### config.mk
export PLATFORM = ihp-sg13g2
export DESIGN_NAME = serial_adder_ctrl
export DESIGN_NICKNAME = d
export VERILOG_FILES = /design/src/rtl/serial_adder_ctrl.sv
export SDC_FILE = /design/constraint.sdc
export NUM_CORES = 1
export LEC_CHECK = 0
export BUFFER_PORTS_ARGS = -buffer_cell sg13g2_buf_2
export CORE_MARGIN = 20
export CORE_UTILIZATION = 55
export CTS_CLUSTER_SIZE = 5
export DETAILED_ROUTE_END_ITERATION = 10
export GPL_ROUTABILITY_DRIVEN = 1
export HOLD_SLACK_MARGIN = 0.08
export PLACE_DENSITY = 0.81
export SYNTH_ARGS = -nofsm -noshare
export SYNTH_HDL_FRONTEND = slang
export SYNTH_SLANG_ARGS = --single-unit
### constraint.sdc
create_clock -name clk -period 1.43 [get_ports clk]
set_clock_uncertainty 0.1 [all_clocks]
set_input_delay 0.0715 -clock clk [delete_from_list [all_inputs] [get_ports clk]]
set_output_delay 0.0715 -clock clk [all_outputs]
set_load 0.005 [all_outputs]
### src/rtl/serial_adder_ctrl.sv
// -----------------------------------------------------------------------------
// serial_adder_ctrl
//
// Bit-serial WIDTH-bit adder controller. One 1-bit full-adder cell is reused
// LSB-first over WIDTH cycles with a registered carry. Operands and carry-in
// are captured on an accepted start. The result is held in sum/cout until the
// next operation completes, and done pulses for one cycle.
//
// Ports:
//   clk    in   rising-edge clock
//   rst_n  in   asynchronous active-low reset
//   start  in   request, sampled only while idle
//   a, b   in   WIDTH-bit operands, captured on accepted start
//   cin    in   carry-in, captured on accepted start
//   busy   out  high while bits are being processed
//   done   out  one-cycle completion pulse
//   sum    out  WIDTH-bit result register (last completed result)
//   cout   out  carry-out register (last completed result)
// -----------------------------------------------------------------------------
module serial_adder_ctrl #(
  parameter int unsigned WIDTH = 8
) (
  input  logic             clk,
  input  logic             rst_n,
  input  logic             start,
  input  logic [WIDTH-1:0] a,
  input  logic [WIDTH-1:0] b,
  input  logic             cin,
  output logic             busy,
  output logic             done,
  output logic [WIDTH-1:0] sum,
  output logic             cout
);

  localparam int unsigned CW = $clog2(WIDTH);

  typedef enum logic [1:0] {
    S_IDLE,
    S_RUN,
    S_DONE
  } state_t;

  state_t           r_state;
  state_t           w_state_nxt;

  logic [WIDTH-1:0] r_a;
  logic [WIDTH-1:0] r_b;
  logic             r_c;
  logic [WIDTH-1:0] r_ps;
  logic [CW-1:0]    r_cnt;
  logic [WIDTH-1:0] r_sum;
  logic             r_cout;

  logic             w_s;
  logic             w_c_nxt;
  logic [WIDTH-1:0] w_ps_nxt;
  logic             w_last;

  // Shared full-adder cell on the current LSBs
  always_comb begin
    w_s      = r_a[0] ^ r_b[0] ^ r_c;
    w_c_nxt  = (r_a[0] & r_b[0]) | (r_a[0] & r_c) | (r_b[0] & r_c);
    // After WIDTH shifts bit 0 of the result has reached the LSB
    w_ps_nxt = {w_s, r_ps[WIDTH-1:1]};
    w_last   = (r_cnt == CW'(WIDTH - 1));
  end

  always_ff @(posedge clk or negedge rst_n) begin
    if (!rst_n) begin
      r_state <= S_IDLE;
    end else begin
      r_state <= w_state_nxt;
    end
  end

  always_comb begin
    w_state_nxt = r_state;
    busy        = 1'b0;
    done        = 1'b0;
    case (r_state)
      S_IDLE: begin
        if (start) begin
          w_state_nxt = S_RUN;
        end
      end
      S_RUN: begin
        busy = 1'b1;
        if (w_last) begin
          w_state_nxt = S_DONE;
        end
      end
      S_DONE: begin
        done        = 1'b1;
        w_state_nxt = S_IDLE;
      end
      default: begin
        w_state_nxt = S_IDLE;
      end
    endcase
  end

  always_ff @(posedge clk or negedge rst_n) begin
    if (!rst_n) begin
      r_a    <= '0;
      r_b    <= '0;
      r_c    <= 1'b0;
      r_ps   <= '0;
      r_cnt  <= '0;
      r_sum  <= '0;
      r_cout <= 1'b0;
    end else begin
      case (r_state)
        S_IDLE: begin
          if (start) begin
            r_a   <= a;
            r_b   <= b;
            r_c   <= cin;
            r_ps  <= '0;
            r_cnt <= '0;
          end
        end
        S_RUN: begin
          r_a   <= r_a >> 1;
          r_b   <= r_b >> 1;
          r_c   <= w_c_nxt;
          r_ps  <= w_ps_nxt;
          r_cnt <= r_cnt + 1'b1;
          if (w_last) begin
            r_sum  <= w_ps_nxt;
            r_cout <= w_c_nxt;
          end
        end
        default: begin
        end
      endcase
    end
  end

  assign sum  = r_sum;
  assign cout = r_cout;

endmodule

==> results of run 1 <==
[synthesized netlist by cell type]
| cell type | number |
|---|---|
| a21o_1 | 1 |
| a21oi_1 | 1 |
| inv_4 | 1 |
| xnor2_1 | 2 |
| nor3_1 | 1 |
| nor2_1 | 3 |
| buf_2 | 3 |
| a221oi_1 | 1 |
| nand2_1 | 4 |
| o21ai_1 | 8 |
| buf_8 | 1 |
| nand2b_2 | 1 |
| nand3_1 | 1 |
| nor2b_1 | 1 |
| mux2_1 | 37 |
| nand4_1 | 2 |
| buf_4 | 1 |
| buf_1 | 2 |
| dfrbpq_1 | 38 |
| a22oi_1 | 10 |
| inv_1 | 12 |
[area by class of cell]
type	instances	area, um^2
inverters	13	76.2
flip-flops and latches	38	1860
multi-input cells	73	1030
clock buffers	9	131
repair buffers	64	722
clock inverters	2	10.9
fillers	194	1200
[sequential cells by signal, summed over array words and instances (netlist names)]
name,cells
sum,8
r_c,1
r_a,8
r_b,8
r_state,2
r_cnt,3
cout,1
r_ps,7
[cell usage in the layout, fill, tap and decap left out, drive strengths merged]
| cell type | count |
|---|---|
| mux2 | 37 |
| a21oi | 1 |
| inv | 15 |
| buf | 53 |
| dfrbpq | 38 |
| o21ai | 8 |
| a22oi | 10 |
| nand2b | 1 |
| nand4 | 2 |
| a221oi | 1 |
| nor2 | 3 |
| nand3 | 1 |
| nor2b | 1 |
| dlygate4sd3 | 20 |
| nand2 | 4 |
| a21o | 1 |
| xnor2 | 2 |
| nor3 | 1 |
[cells by family after synthesis]
family	after synthesis	share of synthesized area
flip-flops	38	0.610
multiplexers	37	0.220
XOR/XNOR	2	0.00952
AND/OR/NAND/NOR	13	0.0375
buffers and inverters	20	0.0512
AO/OA/AOI/OAI	21	0.0713
[stage by stage]
step / power (mW) / instances / hold slack (ns) / instance area, um^2
2_1_floorplan: 2.98 / 131 / 0.0685 / 3050
3_3_place_gp: 3.21 / 168 / 0.173 / 3370
3_5_place_dp: 3.28 / 168 / 0.176 / 3370
4_1_cts: 3.77 / 199 / 0.0904 / 3830
5_1_grt: 3.95 / 199 / 0.112 / 3830
6_report: 3.78 / 199 / 0.0972 / 3830
[worst reg2reg max path, delay by kind of cell, from the launching register on]
family                 cells  stage delay (ns)
buffers and inverters      3             0.41
flip-flops                 1             0.25
AO/OA/AOI/OAI              2             0.37
[report_power, final]
part	internal, mW	switching [mW]
combinational	0.635	0.415
clock	0.234	0.233
sequential	2.06	0.196
[worst paths after layout]
path,startpoint,endpoint,cells past startpoint
worst max-delay path,r_state[0],r_ps[7],5
worst min-delay path,start,r_state[0],3
worst max register to register,r_state[0],r_ps[7],5
worst min register to register,cout,cout,2
max in group asynchronous,rst_n,r_a[4],4
min in group asynchronous,rst_n,r_state[0],2
[repair_timing]
item                       CTS  global route
resized for setup            0             0
setup endpoints to repair    0             0
hold endpoints to repair    20             0
hold buffers                20             0
[per-layer routing]
layer,vias up,track usage,routed length [um],share of wire
Metal1,627,-,-,-
Metal2,543,0.157,2790,0.55
Metal3,11,0.0857,2240,0.44
Metal4,0,0,53,0.010
Metal5,-,0,0,0
==> out/qor.yml, run 1 <==
hp-class: "in -> reg"
ys_warn_count: 1
synth_area_um2: 3050
crit_path_cell_trace: "o21ai_1 -> buf_2 -> buf_8 -> a22oi_1 -> inv_1"
rsz0062_at_grt: "no"
ant_nets: 0
coreArea_um2: 5030
max_stage_delay_ns: 0.29
io_pins: 31
status: "finished, final reports clean"
yosysTopAreaCell: "dfrbpq_1"
cts_buffers: 9
hpwlAfterDp_um: 3640
path_buf_inv: 3
drv_fanout: 0
yosysSeqAreaShare: 0.610
fmax_mhz: 796
gp_congestion: 0.513
worst_ep_required_time_ns: 1.43
clk_path_buf_depth: 2
clkTransAtPathRegs_ns: 0.04
grt_max_degree: 9
crit_family: "buffers and inverters"
synth_top_area_share: 0.610
grt_pass1_wl_um: 8030
rows: 18
drv_cap: 0
htreeDepth: 3
vias: 1181
initial_core_util: 0.606
postCtsSetupBuffers: 0
port_buffers: 30
path_max_fanout: 8
setup_viol: 0
die_h_um: 114
worstMarginPinSlew_ns: 0.296
post-route-util: 0.762
wire_per_inst_um: 25.6
slew_headroom: 0.882
antenna_found_initial: 0
final_nets: 219
p_per_area_nw_per_um2: 985
cts_tree: "done"
arrival_ns: 1.26
critPathKind: "reg -> reg"
pre_cts_ws_ns: 0.204
slew_viol_final: 0
cp-end-kind: "register"
cp-start-kind: "register"
cellLeakagePower_nw: 107
drc_errors: 0
finalCritPeriodShare: 0.879
area_delta_synth_final_pct: 25.7
synthTopCellsByArea: "dfrbpq_1, mux2_1, a22oi_1, o21ai_1, inv_1"
vdd_drop_max_mv: 3.00
gr-total-overflow: 0
viasPerCell: 5.93
taps: 0
dieWidth_um: 114
firstDrtPassIters: 4
clockRootBuffer: "buf_4"
reg2reg_setup_slack_ns: 0.17
wirelength_um: 5090
syn-num-nets: 151
hold_viol: 0
postLayoutSetupSlackWorst_ns: 0.173
ys_ff_latch: 38
synth_area_per_cell_um2: 23.3
critPathSlowestCell: "o21ai_1"
grt_pass1_vias: 1263
dieArea_um2: 13100
setup_tns_ns: 0
clock_sinks: 38
drive_gt1_frac: 0.226
drt-initial-drc-count: 93
clkLatencyLatePin_ns: 0.22
syn_inst: 131
num_antenna_cells: 0
track_usage: 0.0585
fin_crit_ns: 1.26
synth_cell_types: 21
Power figures use the tool's default switching activity.
==> inputs of run 2 (changes only) <==
Settings changed: ABC_AREA set to 1, CORE_UTILIZATION 55 to 57, CTS_BUF_LIST set to sg13g2_buf_8, PLACE_DENSITY 0.81 to 0.83.
==> run 2 against run 1 <==
  * Clock power increased by 60%
  * Synthesized cell count grew 44%
  * Count of clock-buffer cells in the layout unchanged
  * Setup slack gained 0.13 ns
  * Flip-flop and latch count did not move
  * Sequential power grew 2%
  * Combinational power is essentially flat
  * Area after synthesis is 1.8% higher
  * Sequential share of layout area is 0.97 points lower
  * Fmax up 11%
  * Global-route usage is 0.80 points higher
  * Critical endpoint is now r_b[3]
==> out/qor.yml, run 2 <==
initial_core_util: 0.622  # +0.0152
vdd_drop_max_mv: 7.20  # +140%
arrival_ns: 1.06  # -0.20 ns
syn_inst: 188  # +44%
yosysTopAreaCell: "dfrbpq_1"
place_area_um2: 3390  # +0.86%
synthTopCellsByArea: "dfrbpq_1, o21ai_1, nand2_1, a22oi_1, inv_1"
synth_area_um2: 3110  # +1.8%
fin_crit_ns: 1.13  # -0.128 ns
dieWidth_um: 114  # -0.56%
path_buf_inv: 2  # -1
viasPerCell: 5.74  # -3.2%
coreArea_um2: 5000  # -0.65%
clock_sinks: 38  # unchanged
final_cell_mix: "nand2_1, dfrbpq_1, o21ai_1"
hold_buffers: 18  # -10%
p_per_area_nw_per_um2: 1050  # +6.4%
setup_tns_ns: 0  # unchanged
drv_cap: 0  # unchanged
grt_pass1_wl_um: 9160  # +14%
synth_area_per_cell_um2: 16.5  # -29%
num_antenna_cells: 0  # unchanged
dieArea_um2: 13000  # -1.1%
synthXorXnorAreaFrac: 0  # -0.00952
path_max_fanout: 8  # unchanged
synth_ff_type: "dfrbpq_1"
wirelength_um: 5840  # +15%
rows: 18  # unchanged
fill_cells: 207  # +6.7%
cts_resized: 0  # unchanged
die_h_um: 114  # -0.56%
slew_headroom: 0.911  # +0.0292
cts_buffers: 9  # unchanged
clk_path_buf_depth: 2  # unchanged
firstDrtPassIters: 4  # unchanged
clkTransAtPathRegs_ns: 0.03  # about the same
min_to: "r_b[6]"
yosysSeqAreaShare: 0.599  # -0.0110
fmax_mhz: 886  # +11%
rsz0062_at_grt: "no"
regToRegEndpoint: "r_b[3]"
r2r_cells: 5  # unchanged
syn-num-nets: 208  # +38%
hpwlAfterDp_um: 3970  # +9.1%
critPathKind: "reg -> reg"
final_nets: 276  # +26%
synth_commonest_cells: "dfrbpq_1, nand2_1, o21ai_1"
finalCritPeriodShare: 0.789  # -0.0898
cp-end-kind: "register"
worstMarginPinSlew_ns: 0.223  # -0.0733 ns
max_stage_delay_ns: 0.22  # -0.07 ns
cellLeakagePower_nw: 97.5  # -9.0%
htreeDepth: 3  # unchanged
reg2reg_from: "r_state[0]"
reg2reg_setup_slack_ns: 0.30  # +0.13 ns
taps: 0  # unchanged
wire_per_inst_um: 22.8  # -11%
stdcell_area_um2: 3910  # +2.0%
clockRootBuffer: "buf_8"
muxShareOfSynthArea: 0  # -0.220
min_from: "start"
synth_top_area_share: 0.599  # -0.0110
postCtsSetupBuffers: 0  # unchanged
hp-class: "in -> reg"
drt-initial-drc-count: 149  # +60%
cts_tree: "done"
synthSimpleGateAreaFrac: 0.157  # +0.120
ys_ff_latch: 38  # unchanged
track_usage: 0.0665  # +0.00797
synth_cell_types: 18  # -14%
vias: 1470  # +24%
hold_viol: 0  # unchanged
drv_fanout: 0  # unchanged
grt_max_degree: 9  # unchanged
status: "finished, final reports clean"
slew_viol_final: 0  # unchanged
drive_gt1_frac: 0.191  # -0.0347
clkLatencyLatePin_ns: 0.17  # -0.05 ns
critPathSlowestCell: "dfrbpq_1"
grt_pass1_vias: 1471  # +16%
worst_ep_required_time_ns: 1.36  # -0.07 ns
gp_congestion: 0.476  # -7.2%
synth_comb_area_leader: "simple AND/OR/NAND/NOR gates"
crit_path_cell_trace: "nand2_2 -> buf_1 -> buf_1 -> o21ai_1 -> a22oi_1"
cpMostUsedCell: "buf_1"
drc_errors: 0  # unchanged
ant_nets: 0  # unchanged
antenna_found_initial: 0  # unchanged
setup_viol: 0  # unchanged
io_pins: 31  # unchanged
ys_warn_count: 1  # unchanged
hold_path_depth: 4  # +1
area_delta_synth_final_pct: 25.9
gr-total-overflow: 0  # unchanged
crit_family: "buffers and inverters"
synth_compound_gate_area_share: 0.149  # +0.0775
cp-start-kind: "register"
port_buffers: 30  # unchanged
==> run 2: cell families (layout without fill, tap and decap cells) <==
kind of cell	after synthesis	in the layout
compound gates	48	48
buf+inv	40	108
flops	38	38
simple gates	62	62
==> run 2: routing by layer <==
| metal | up-vias | track usage | wire length, um |
|---|---|---|---|
| Metal5 | - | 0 | 0 |
| Metal1 | 772 | - | - |
| Metal2 | 666 | 0.185 | 3310 |
| Metal4 | 0 | 0 | 182 |
| Metal3 | 32 | 0.0929 | 2350 |
==> run 2: worst max path at each step <==
stage	from	end	cells after the start
finish	r_state[0]	r_b[3]	5
global route	r_state[1]	r_b[3]	6
CTS	r_state[0]	busy	4
detailed placement	r_state[0]	r_a[5]	5
global placement	r_state[1]	r_a[5]	6
floorplan	r_state[0]	sum[0]	5
==> run 2: power breakdown <==
part | total, mW | switching, mW | internal (mW)
logic | 1.05 | 0.637 | 0.414
registers | 2.30 | 0.167 | 2.13
clock network | 0.746 | 0.280 | 0.465
total | 4.10 | 1.08 | 3.01
==> run 2: cell type report <==
type	count	area [um^2]	area share
repair buffers	66	699	0.179
clock buffers	9	212	0.0543
multi-input cells	110	951	0.243
inverters	31	178	0.0455
flip-flops and latches	38	1860	0.476
clock inverters	2	10.9	0.00278
==> run 2: worst min-delay path, stage by stage <==
cell and delay, ns:
buf_2 0.07, nand2_2 0.07, o21ai_1 0.07, a22oi_1 0.07
==> run 2: stage by stage <==
stage,utilization,power [mW],hold WS (ns),worst slack (ns),cells
2_1_floorplan,-,3.00,0.0685,0.588,188
3_3_place_gp,0.679,3.24,0.139,0.397,227
3_5_place_dp,0.679,3.29,0.144,0.396,227
4_1_cts,0.783,4.07,0.132,0.351,256
5_1_grt,0.783,4.30,0.157,0.234,256
6_report,0.783,4.10,0.143,0.301,256
==> inputs of run 3 (changes only) <==
Clock period 1.43 ns to 1.2 ns, I/O delays scaled along.
==> run 3 against run 2 <==
  * Critical path type unchanged
  * Critical endpoint unchanged
  * Register-to-register slack lost 0.21 ns
  * Power grew 20%
  * Largest cell class unchanged
  * Largest power group unchanged
  * Combinational power grew 23%
==> out/qor.yml, run 3 (same netlist as run 2, synthesis figures left out) <==
port_buffers: 30  # unchanged
area_delta_synth_final_pct: 26.8
min_to: "r_a[3]"
cp-startpoint: "r_state[0]"
clkTransAtPathRegs_ns: 0.03  # about the same
cts_tree: "done"
wire_per_inst_um: 24.0  # +5.4%
slew_viol_final: 0  # unchanged
fill_cells: 190  # -8.2%
ant_nets: 0  # unchanged
path_max_fanout: 8  # unchanged
dieWidth_um: 114  # unchanged
rsz0062_at_grt: "no"
fmax_mhz: 899  # +1.4%
num_antenna_cells: 0  # unchanged
io_pins: 31  # unchanged
final_nets: 276  # unchanged
final_cell_mix: "nand2_1, dfrbpq_1, buf_2"
hold_buffers: 18  # unchanged
initial_core_util: 0.622  # unchanged
coreArea_um2: 5000  # unchanged
r2r_cells: 5  # unchanged
viasPerCell: 5.95  # +3.7%
slew_headroom: 0.898  # -0.0127
taps: 0  # unchanged
hp-class: "in -> reg"
htreeDepth: 3  # unchanged
fin_crit_ns: 1.11  # -0.0157 ns
clk_path_buf_depth: 2  # unchanged
postLayoutSetupSlackWorst_ns: 0.0871  # -0.214 ns
track_usage: 0.0715  # +0.00498
postCtsSetupBuffers: 0  # unchanged
pre_cts_ws_ns: 0.113  # -0.283 ns
wirelength_um: 6150  # +5.4%
drive_gt1_frac: 0.207  # +0.0156
cts_buffers: 9  # unchanged
reg2reg_setup_slack_ns: 0.09  # -0.21 ns
grt_max_degree: 9  # unchanged
arrival_ns: 1.04  # -0.02 ns
gp_congestion: 0.477  # +0.23%
setup_viol: 0  # unchanged
vdd_drop_max_mv: 5.58  # -22%
cellLeakagePower_nw: 99.7  # +2.3%
drv_cap: 0  # unchanged
setup_tns_ns: 0  # unchanged
worstMarginPinSlew_ns: 0.255  # +0.0318 ns
hold_viol: 0  # unchanged
critPathSlowestCell: "dfrbpq_1"
cts_resized: 0  # unchanged
clockRootBuffer: "buf_8"
gr-total-overflow: 0  # unchanged
crit_family: "buffers and inverters"
cpMostUsedCell: "buf_1"
hpwlAfterDp_um: 4240  # +6.9%
clock_sinks: 38  # unchanged
regToRegEndpoint: "r_b[3]"
antenna_found_initial: 0  # unchanged
rows: 18  # unchanged
cp-start-kind: "register"
max_stage_delay_ns: 0.22  # about the same
status: "finished, final reports clean"
die_h_um: 114  # unchanged
critPathKind: "reg -> reg"
hold_path_depth: 4  # unchanged
dieArea_um2: 13000  # unchanged
grt_pass1_vias: 1489  # +1.2%
drv_fanout: 0  # unchanged
vias: 1524  # +3.7%
drt-initial-drc-count: 83  # -44%
reg2reg_from: "r_state[0]"
worst_ep_required_time_ns: 1.13  # -0.23 ns
drc_errors: 0  # unchanged
firstDrtPassIters: 4  # unchanged
finalCritPeriodShare: 0.927  # +0.138
grt_pass1_wl_um: 9760  # +6.6%
total_power_mw: 4.92  # +20%
crit_path_cell_trace: "nand2_2 -> buf_1 -> buf_1 -> o21ai_1 -> a22oi_1"
cp-end-kind: "register"
min_from: "start"
p_per_area_nw_per_um2: 1250  # +19%
clkLatencyLatePin_ns: 0.17  # about the same
path_buf_inv: 2  # unchanged
[run 3: cell types whose count changed in the layout (fill, tap and decap cells not counted)]
cell / before / now
buf_2: 31 / 33
buf_1: 17 / 13
buf_4: 0 / 1
buf_8: 9 / 10
[run 3: power by group]
part,internal [mW],total [mW],switching [mW]
clock network,0.555,0.883,0.328
registers,2.54,2.75,0.203
logic,0.520,1.29,0.770
[run 3: layout make-up]
cell class,count,area [um^2],share of cell area
clock buffer,9,212,0.0539
inverter,31,178,0.0451
clock inverter,2,10.9,0.00276
multi-input combinational,110,951,0.241
timing repair buffer,66,726,0.184
sequential,38,1860,0.473
[run 3: worst register-to-register path: cells and delay by family, from the launching register on]
family,cells,stage delay [ns]
buffers and inverters,2,0.37
flip-flops,1,0.22
AO/OA/AOI/OAI,2,0.18
AND/OR/NAND/NOR,1,0.10
[run 3: how the worst max path moves through the flow]
| stage | endpoint | slack, ns | cells after the start |
|---|---|---|---|
| 3_5_place_dp | r_b[3] | 0.11 | 5 |
| 2_1_floorplan | sum[0] | 0.36 | 5 |
| 4_1_cts | r_b[3] | 0.10 | 5 |
| 6_report | r_b[3] | 0.09 | 5 |
| 3_3_place_gp | r_b[5] | 0.17 | 6 |
| 5_1_grt | r_b[3] | 0.005 | 5 |
[run 3: routing by layer]
metal   up-vias  GRT usage  wire length (um)
Metal5        -          0                32
Metal1      770          -                 -
Metal2      695      0.198              3390
Metal3       57      0.101              2440
Metal4        2          0               282
[run 3: metrics by stage]
stage | utilization | std cells | hold WS (ns) | cell area (um^2)
finish | 0.788 | 256 | 0.145 | 3940
global route | 0.788 | 256 | 0.145 | 3940
CTS | 0.788 | 256 | 0.135 | 3940
detailed placement | 0.685 | 227 | 0.139 | 3420
global placement | 0.685 | 227 | 0.128 | 3420
floorplan | - | 188 | 0.0570 | 3110
